[config.mk]
export PLATFORM = asap7
export DESIGN_NAME = dcache_axi_bridge
export DESIGN_NICKNAME = d
export VERILOG_FILES = /design/src/rtl/dcache_axi_bridge.sv
export SDC_FILE = /design/constraint.sdc
export NUM_CORES = 1
export LEC_CHECK = 0
export BUFFER_PORTS_ARGS = -buffer_cell BUFx2_ASAP7_75t_R
export CAP_MARGIN = 20
export CORE_UTILIZATION = 43
export CORNER = TC
export DETAILED_ROUTE_END_ITERATION = 8
export PLACE_DENSITY = 0.81
export SLEW_MARGIN = 30
export SYNTH_ARGS = -nofsm -noshare
export SYNTH_HDL_FRONTEND = slang
export SYNTH_SLANG_ARGS = --single-unit
[constraint.sdc]
# times in ps, capacitances in fF
create_clock -name clk -period 320 [get_ports clk]
set_input_delay 64 -clock clk [delete_from_list [all_inputs] [get_ports clk]]
set_output_delay 64 -clock clk [all_outputs]
set_load 1 [all_outputs]
[src/rtl/dcache_axi_bridge.sv]
// dcache_axi_bridge: data cache SRAM-like port to single-beat AXI4 master.
// Optional AXI_RESP_CHK_EN adds a sticky resp_err output for bad R/B responses.
module dcache_axi_bridge #(
    parameter logic [3:0] RD_ID = 4'd0,
    parameter logic [3:0] WR_ID = 4'd1
) (
    input  logic        clk,
    input  logic        rst,
    input  logic        cache_data_req,
    input  logic        cache_data_wr,
    input  logic [1:0]  cache_data_size,
    input  logic [31:0] cache_data_addr,
    input  logic [31:0] cache_data_wdata,
    output logic [31:0] cache_data_rdata,
    output logic        cache_data_addr_ok,
    output logic        cache_data_data_ok,
    output logic [3:0]  arid,
    output logic [31:0] araddr,
    output logic [7:0]  arlen,
    output logic [2:0]  arsize,
    output logic [1:0]  arburst,
    output logic        arvalid,
    input  logic        arready,
    input  logic [3:0]  rid,
    input  logic [31:0] rdata,
    input  logic [1:0]  rresp,
    input  logic        rlast,
    input  logic        rvalid,
    output logic        rready,
    output logic [3:0]  awid,
    output logic [31:0] awaddr,
    output logic [7:0]  awlen,
    output logic [2:0]  awsize,
    output logic [1:0]  awburst,
    output logic        awvalid,
    input  logic        awready,
    output logic [3:0]  wid,
    output logic [31:0] wdata,
    output logic [3:0]  wstrb,
    output logic        wlast,
    output logic        wvalid,
    input  logic        wready,
    input  logic [3:0]  bid,
    input  logic [1:0]  bresp,
    input  logic        bvalid,
    output logic        bready
`ifdef AXI_RESP_CHK_EN
    ,
    output logic        resp_err
`endif
);

    typedef enum logic [2:0] {
        IDLE,
        RADDR,
        RDATA,
        WADDR,
        WRESP
    } state_e;

    state_e      state_q, state_d;
    logic [31:0] addr_q, addr_d;
    logic [1:0]  size_q, size_d;
    logic [31:0] wdata_q, wdata_d;
    logic        aw_done_q, aw_done_d;
    logic        w_done_q, w_done_d;
    logic        aw_fire, w_fire;
    logic [2:0]  axsize;
    logic        unused_in;

    always_ff @(posedge clk) begin
        if (rst) begin
            state_q   <= IDLE;
            addr_q    <= '0;
            size_q    <= '0;
            wdata_q   <= '0;
            aw_done_q <= 1'b0;
            w_done_q  <= 1'b0;
        end else begin
            state_q   <= state_d;
            addr_q    <= addr_d;
            size_q    <= size_d;
            wdata_q   <= wdata_d;
            aw_done_q <= aw_done_d;
            w_done_q  <= w_done_d;
        end
    end

    always_comb begin
        state_d            = state_q;
        addr_d             = addr_q;
        size_d             = size_q;
        wdata_d            = wdata_q;
        aw_done_d          = aw_done_q;
        w_done_d           = w_done_q;
        aw_fire            = 1'b0;
        w_fire             = 1'b0;
        arvalid            = 1'b0;
        rready             = 1'b0;
        awvalid            = 1'b0;
        wvalid             = 1'b0;
        bready             = 1'b0;
        cache_data_addr_ok = 1'b0;
        cache_data_data_ok = 1'b0;
        unique case (state_q)
            IDLE: begin
                if (cache_data_req) begin
                    addr_d  = cache_data_addr;
                    size_d  = cache_data_size;
                    wdata_d = cache_data_wdata;
                    state_d = cache_data_wr ? WADDR : RADDR;
                end
            end
            RADDR: begin
                arvalid = 1'b1;
                if (arready) begin
                    cache_data_addr_ok = 1'b1;
                    state_d            = RDATA;
                end
            end
            RDATA: begin
                rready = 1'b1;
                if (rvalid) begin
                    cache_data_data_ok = 1'b1;
                    state_d            = IDLE;
                end
            end
            WADDR: begin
                awvalid = ~aw_done_q;
                wvalid  = ~w_done_q;
                aw_fire = awvalid & awready;
                w_fire  = wvalid & wready;
                // addr_ok fires once, when the later of AW/W handshakes
                if ((aw_done_q | aw_fire) && (w_done_q | w_fire)) begin
                    cache_data_addr_ok = 1'b1;
                    aw_done_d          = 1'b0;
                    w_done_d           = 1'b0;
                    state_d            = WRESP;
                end else begin
                    aw_done_d = aw_done_q | aw_fire;
                    w_done_d  = w_done_q | w_fire;
                end
            end
            WRESP: begin
                bready = 1'b1;
                if (bvalid) begin
                    cache_data_data_ok = 1'b1;
                    state_d            = IDLE;
                end
            end
            default: state_d = IDLE;
        endcase
    end

    always_comb begin
        wstrb = 4'b1111;
        unique case (size_q)
            2'd0:    wstrb = 4'b0001 << addr_q[1:0];
            2'd1:    wstrb = addr_q[1] ? 4'b1100 : 4'b0011;
            default: wstrb = 4'b1111;
        endcase
    end

    assign axsize           = (size_q == 2'd3) ? 3'b010 : {1'b0, size_q};
    assign cache_data_rdata = rdata;

    assign arid    = RD_ID;
    assign araddr  = addr_q;
    assign arlen   = 8'd0;
    assign arsize  = axsize;
    assign arburst = 2'b01;

    assign awid    = WR_ID;
    assign awaddr  = addr_q;
    assign awlen   = 8'd0;
    assign awsize  = axsize;
    assign awburst = 2'b01;

    assign wid   = WR_ID;
    assign wdata = wdata_q;
    assign wlast = 1'b1;

`ifdef AXI_RESP_CHK_EN
    logic resp_err_q, resp_err_d;

    always_ff @(posedge clk) begin
        if (rst) resp_err_q <= 1'b0;
        else     resp_err_q <= resp_err_d;
    end

    always_comb begin
        resp_err_d = resp_err_q;
        if (rvalid && rready && (rresp != 2'b00)) resp_err_d = 1'b1;
        if (bvalid && bready && (bresp != 2'b00)) resp_err_d = 1'b1;
    end

    assign resp_err  = resp_err_q;
    assign unused_in = ^{rid, bid, rlast};
`else
    assign unused_in = ^{rid, bid, rlast, rresp, bresp};
`endif

endmodule

==> Yosys cells after proc, flatten, opt, wreduce, memory -nomap -nowiden <==
Cells that the tools add are included.
W data, S select, Z words.
{ "word_totals": {"inputBits": 120, "regBits": 71} }
{ "classes": {"n_shift": 1, "n_reduce_logical": 5, "n_bitwise": 6, "n_eq_ne": 11, "muxes": 23} }
{ "op_table": {"columns": ["cell", "count"], "rows": [
  ["$mux W3", 5],
  ["$pmux W3 S5", 1],
  ["$mux W1", 11],
  ["$ne A2 B2 Y1 const B", 5],
  ["$pmux W4 S2", 1],
  ["$eq A3 B2 Y1 const B", 2],
  ["$reduce_and A5 Y1", 1],
  ["$mux W2", 2],
  ["$mux W4", 1],
  ["$pmux W1 S2", 2],
  ["$shl A1 B2 Y4 const A", 1],
  ["$eq A3 B1 Y1 const B", 1],
  ["$eq A3 B3 Y1 const B", 1],
  ["$logic_not A3 Y1", 1],
  ["$and A1 B1 Y1", 2],
  ["$eq A2 B1 Y1 const B", 1],
  ["$eq A2 B2 Y1 const B", 1],
  ["$logic_not A2 Y1", 1],
  ["$not A1 Y1", 2],
  ["$or A1 B1 Y1", 2],
  ["$reduce_and A2 Y1", 1],
  ["$logic_and A1 B1 Y1", 1]
]} }

==> Depth between registers and ports, before layout <==
Gate-level depths: netlist of the first run.
{ "depth": {"word_depth": 6, "mapped_depth": 7} }

==> Worst setup path before layout of the first run <==
No wires, ideal clock.
{ "synth_timing": {"path_type": "flip-flop to flip-flop", "from": "reg state_q[1]", "to": "reg state_q[0]", "stages_incl_launch_ff": 6, "arrival_ps": 218.3, "slack_ps": 80.8, "period_less_slack_ps": 239.2, "path_buffers": 0, "t_required_ps": 299.1, "cell_sequence": "DFFHQNx1 > AND2x4 > OA211x2 > OR3x1 > OR4x1 > OAI21x1"} }
{ "synth_via": {"elab_chain_len": 3, "word_cells_on_any_way": 12, "classes_between": "9 x eq/ne; 1 x mux; 2 x reduce/logical"} }
{ "synth_lines": {"columns": ["item", "line", "source"], "rows": [
  ["start, declared", "61", "state_e state_q, state_d;"],
  ["start signal, assigned", "80", "state_q <= state_d;"],
  ["$eq A3 B2 Y1 (tied with other cells)", "105", "unique case (state_q)"],
  ["$ne A2 B2 Y1 (no line)", null, null],
  ["$reduce_and A5 Y1 (no line)", null, null]
]} }
Parallel ways exist; a longest one is shown, timed or not.
A chain may end at the register's enable or synchronous reset.

==> Worst setup path after layout of the first run <==
{ "layout_timing": {"from": "reg state_q[2]", "to": "out cache_data_addr_ok"} }
{ "layout_via": {"elab_chain_len": 2, "word_cells_on_any_way": 3, "classes_between": "2 x eq/ne; 1 x mux"} }
{ "layout_lines": {"columns": ["item", "line", "source"], "rows": [
  ["$eq A3 B2 Y1 / $eq A3 B1 Y1 (equally long branches)", "105", null],
  ["$pmux W1 S2 (*)", "105", null],
  ["end, declared", "15", "output logic cache_data_addr_ok,"]
]} }
Mark *: on every way between the ends. The rest lies on a longest branch, timed or not.

==> results of run 1 <==
[power breakdown]
part | switching, mW | internal (mW) | total (mW)
clock network | 0.0938 | 0.0787 | 0.173
registers | 0.0227 | 0.385 | 0.408
logic | 0.263 | 0.289 | 0.552
[logic make-up (layout without fill, tap and decap cells)]
kind of cell | count (synthesis) | after routing | synth area share, %
other | 2 | 35 | 0.170
flip-flops | 71 | 71 | 40.1
AND/OR/NAND/NOR | 25 | 25 | 4.47
buffers and inverters | 209 | 286 | 25.5
AO/OA/AOI/OAI | 148 | 148 | 29.7
[repair_timing]
action | CTS | global route
setup endpoints to repair | 3 | 0
setup buffers | 1 | 0
hold endpoints to repair | 0 | 0
gates resized for setup | 2 | 0
[cell type report]
cell class                      instances  share of cell area (%)
Sequential cell                        71                    33.7
Multi-Input combinational cell        173                    28.7
Timing Repair Buffer                  194                    23.4
Inverter                               76                    5.40
Tap cell                               80                    3.79
Tie cell                               35                    2.49
Clock buffer                           14                    2.37
Clock inverter                          2                   0.237
[per-layer routing]
layer  GRT usage (%)  part of all wire, %  vias to the layer above
M5              5.83                   10                       10
M3              15.1                   42                      330
M2              17.7                   34                     2015
M4              4.79                   14                      189
M7                 0                    0                        -
M6             0.340                 0.16                        0
M1                 -                    -                     1569
[registers in the layout (all words and copies together) (netlist names)]
register   flops
araddr        32
size_q         2
wdata         32
aw_done_q      1
w_done_q       1
state_q        3
[worst max path at each step]
| stage | slack (ps) | endpoint | from |
|---|---|---|---|
| after floorplan | 81 | state_q[0] | state_q[1] |
| after CTS | 6 | cache_data_addr_ok | state_q[2] |
| after global placement | 55 | cache_data_addr_ok | state_q[1] |
| after detailed placement | 49 | cache_data_addr_ok | state_q[1] |
| final | 7 | cache_data_addr_ok | state_q[2] |
| after global routing | 0.3 | cache_data_addr_ok | state_q[2] |
[layout by cell type, fill, tap and decap left out]
| master | synthesis | final |
|---|---|---|
| AND2x2 | 5 | 5 |
| INVx3 | 0 | 2 |
| NOR2x1 | 1 | 1 |
| AOI221x1 | 1 | 1 |
| INVx1 | 76 | 76 |
| OA211x2 | 70 | 70 |
| TIELOx1 | 1 | 30 |
| DFFHQNx1 | 71 | 70 |
| OAI21x1 | 2 | 2 |
| TIEHIx1 | 1 | 5 |
| BUFx10 | 0 | 1 |
| AO21x1 | 71 | 71 |
| AO221x1 | 1 | 1 |
| BUFx2 | 129 | 186 |
| BUFx3 | 3 | 8 |
| AND3x1 | 4 | 3 |
| AND3x2 | 0 | 1 |
| BUFx4 | 0 | 9 |
| OR4x1 | 1 | 1 |
| OR3x1 | 1 | 1 |
| AND4x2 | 1 | 1 |
| AO22x1 | 2 | 2 |
| AO32x1 | 1 | 1 |
| NAND2x1 | 8 | 8 |
| OR2x2 | 2 | 2 |
| BUFx4f | 0 | 4 |
| DFFHQNx2 | 0 | 1 |
| AND2x4 | 1 | 1 |
| AND4x1 | 1 | 1 |
==> metrics.yaml, run 1 <==
die_y_um: 13.0
wl_m4_um: 171
fmax_mhz: 3200
crit_fanout: 8
post_synth.cell_area_avg_sq_um: 0.113
finalNonFillerCells: 645
critical-path-max-stage-delay_ps: 81
worst_pin_slew_ps: 209
r2r_start: "state_q[2]"
synth-async-reset-ratio_pct: 0
ys_ff_latch: 71
dieArea_sq_um: 168
grt_usage_pct: 8.74
place_hpwl_um: 928
netlist_area_sq_um: 51.6
final_area_sq_um: 61.6
drv_slew: 0
critPathBufInv: 1
design.core.area_sq_um: 118
yosys_warnings: 1
crit_slowest_cell: "DFFHQNx2"
vias_per_cell: 6.38
r2r_end: "wdata[20]"
grt_max_degree: 67
synth_cell_type_count: 24
antennaDiodeCount: 0
numCtsBuffers: 9
final_core_util_pct: 52.3
layout_setup_ws_ps: 7.36
grt_pass1_vias: 4000
clk_pin_slew_ps: 23
maxCapViolCount: 0
finalWirelength_mm: 1.24
cts.sinks: 71
power_leakage_nw: 53.0
slew_headroom_pct: 34.5
clockBufferDepth: 2
outcome: "finished clean"
worstHoldStart: "rst"
drt-initial-drc-count: 88
grt_overflow: 0
power_mw: 1.13
pwr_density_cell_nw_per_um2: 18400
io_pins: 298
place_area_sq_um: 59.8
fillers: 610
pre_cts_slack_ps: 49.1
reg2reg_depth: 4
multi_input_area_sq_um: 17.7
wl_m2_um: 425
critPathArrivalTime_ps: 249
cts_root_buf: "BUFx4"
finalSetupTns_ps: 0
finalSetupViolCount: 0
dp.cells: 628
min_period_ps: 313
holdPathEnd: "w_done_q"
place.port_buffers: 185
synth-main-ff-cell: "DFFHQNx1"
rows: 40
critPathKind: "reg2out"
nets: 680
layout-drive-gt1-share_pct: 51.5
cts_hold_buf: 0
ctsHtreeMaxLevel: 3
synth_common_cells: "129 x BUFx2, 76 x INVx1, 71 x AO21x1, 71 x DFFHQNx1, 70 x OA211x2"
gp_congestion: 0.563
worst_hold_path_type: "in2reg"
synth_top_area_cell: "DFFHQNx1"
grt_pass1_wl_mm: 1.87
ant_nets: 0
critPathLaunchType: "register"
netlist.area_leader.share_pct: 40.1
crit_chain: "AND2x4 -> AND2x2 -> AO32x1 -> BUFx2"
fin_hold_ws_ps: 18.0
worstPathRequired_ps: 256
post-synth-top-count-cell: "BUFx2"
finalCritPeriodShare_pct: 97.7
drc: 0
power.ir.vdd_worst_v: 0.00751
r2r_setup_slack_ps: 63
firstDrtPassIters: 4
rsz0062_at_grt: "false"
num_vias: 4113
cp-end-kind: "output pin"
start_util_pct: 43.8
clock_latency_ps: 63
path_delay_family: "flip-flops"
syn_to_final_growth_pct: 19.4
synth_top_cells_by_area: "DFFHQNx1 40%, BUFx2 18%, OA211x2 16%"
skew_ps: 3.81
wl_per_cell_um: 1.93
cts_tree: "done"
fp.dieW_um: 13.0
hold_depth: 2
path_depth: 4
finalHoldViolCount: 0
seq_area_frac_synth_pct: 40.1
wl_m3_um: 516
syn_inst: 455
regArea_sq_um: 20.7
Note: power is estimated with default switching activity, not from simulation.
==> run 2, diff against run 1 <==
CORE_UTILIZATION = 46   (was 43)
PLACE_DENSITY = 0.94   (was 0.81)
SETUP_SLACK_MARGIN = 10.0   (was default)
clock period = 370 ps   (was 320 ps; I/O delays follow)
==> run 2 against run 1 <==
Compared with the run above:
- critical path depth did not move
- wire length fell by 0.88%
- die area fell by 5.5%
- sequential power fell by 12%
- via count rose by 1.3%
- final area fell by 0.83%
- combinational power fell by 15%
- hold slack improved by 3.8 ps
- core utilization rose by 4.3 points
- highest routed layer unchanged
==> metrics.yaml, run 2 (synthesized netlist as in run 1, its figures left out) <==
final_cell_mix: "197 x BUFx2, 76 x INVx1, 71 x AO21x1"
fp.dieW_um: 12.6  # -2.8%
antennaDiodeCount: 0  # unchanged
finalSetupViolCount: 0  # unchanged
clk_pin_slew_ps: 38  # +14 ps
num_vias: 4167  # +1.3%
place_hpwl_um: 949  # +2.3%
rows: 38  # -5.0%
finalWirelength_mm: 1.23  # -0.88%
min_period_ps: 344
grt_max_degree: 67  # unchanged
slew_headroom_pct: 34.6  # +0.078 points
rsz0062_at_grt: "false"
grt_pass1_vias: 4085  # +2.1%
place.port_buffers: 185  # unchanged
finalHoldViolCount: 0  # unchanged
finalCritPeriodShare_pct: 93.1
outcome: "finished clean"
regArea_sq_um: 20.7  # unchanged
design.core.area_sq_um: 108  # -8.3%
clock_latency_ps: 64  # +2 ps
wl_m2_um: 397  # -6.6%
syn_to_final_growth_pct: 18.4
cts_tree: "done"
post-cts-setup-buffers: 0  # -1
ant_nets: 0  # unchanged
grt_usage_pct: 9.10  # +0.36 points
multi_input_area_sq_um: 17.7  # unchanged
numCtsBuffers: 9  # unchanged
crit_fanout: 9  # +1
die_y_um: 12.6  # -2.8%
wl_per_cell_um: 1.93  # about the same
gp_congestion: 0.549  # -2.4%
firstDrtPassIters: 5  # +1
fillers: 542  # -11%
power_leakage_nw: 52.3  # -1.3%
layout-drive-gt1-share_pct: 51.3  # -0.17 points
layout.cells.most_common: "BUFx2"
critPathKind: "reg2out"
grt_pass1_wl_mm: 1.91  # +2.1%
drt-initial-drc-count: 115  # +31%
layout_setup_ws_ps: 25.7  # +18.3 ps
dieArea_sq_um: 158  # -5.5%
power_mw: 0.964  # -15%
fmax_mhz: 2900
ctsHtreeMaxLevel: 3  # unchanged
start_util_pct: 47.7  # +4.0 points
maxCapViolCount: 0  # unchanged
wl_m3_um: 557  # +7.9%
critPathLaunchType: "register"
vias_per_cell: 6.52  # +2.3%
clockBufferDepth: 2  # unchanged
cts_root_buf: "BUFx2"
worstPathRequired_ps: 296  # +40 ps
drc: 0  # unchanged
finalSetupTns_ps: 0  # unchanged
cts.sinks: 71  # unchanged
worst_hold_path_type: "in2reg"
skew_ps: 7.28  # +3.47 ps
drv_slew: 0  # unchanged
critPathArrivalTime_ps: 270  # +22 ps
cp-end-kind: "output pin"
power.ir.vdd_worst_v: 0.00596  # -21%
fin_hold_ws_ps: 21.9  # +3.82 ps
nets: 678  # -0.29%
wl_m4_um: 154  # -9.9%
worst_pin_slew_ps: 209  # -0.248 ps
pre_cts_slack_ps: 85.0  # +35.9 ps
grt_overflow: 0  # unchanged
io_pins: 298  # unchanged
pwr_density_cell_nw_per_um2: 15800  # -14%
==> run 2: worst max-delay path: stages (launching register included) <==
cell and delay (ps):
DFFHQNx2 81, INVx1 29, AND3x2 47, AO32x1 31, BUFx2 19
==> run 2: routing by layer <==
layer | track usage (%) | share of wire (%)
M2 | 17.6 | 32
M3 | 17.0 | 45
M4 | 4.46 | 13
M5 | 5.67 | 9.4
M6 | 0.624 | 0.57
M7 | 0 | 0
==> run 2: layout make-up <==
class	count	share of cell area (%)
flip-flops and latches	71	33.9
well taps	76	3.63
inverters	76	5.45
clock buffers	15	2.29
tie cells	35	2.51
clock inverters	1	0.167
multi-input cells	173	28.9
repair buffers	192	23.1
==> run 2: repair_timing <==
| action | CTS | global route |
|---|---|---|
| hold buffers | 0 | 0 |
| gates cloned | 0 | 0 |
| pin swaps | 0 | 0 |
| resized for setup | 1 | 1 |
| endpoints found under the setup margin | 1 | 3 |
==> run 2: worst paths after layout <==
path / startpoint / endpoint / slack, ps / cells past startpoint
worst max-delay path: state_q[0] / cache_data_addr_ok / 26 / 4
worst min-delay path: rst / w_done_q / 22 / 2
worst max register to register: state_q[2] / state_q[0] / 99 / 5
worst min register to register: w_done_q / w_done_q / 64 / 1
==> run 2: through the flow <==
stage	instance area [sq um]	instances	utilization, %
after floorplan	53.0	488	-
after global placement	59.5	623	55.1
after detailed placement	59.5	623	55.1
after CTS	61.0	639	56.5
after global routing	61.0	639	56.5
final	61.0	639	56.5
==> run 2: power breakdown <==
part	internal [mW]	switching, mW
Sequential	0.333	0.0245
Clock	0.0612	0.0784
Combinational	0.244	0.223
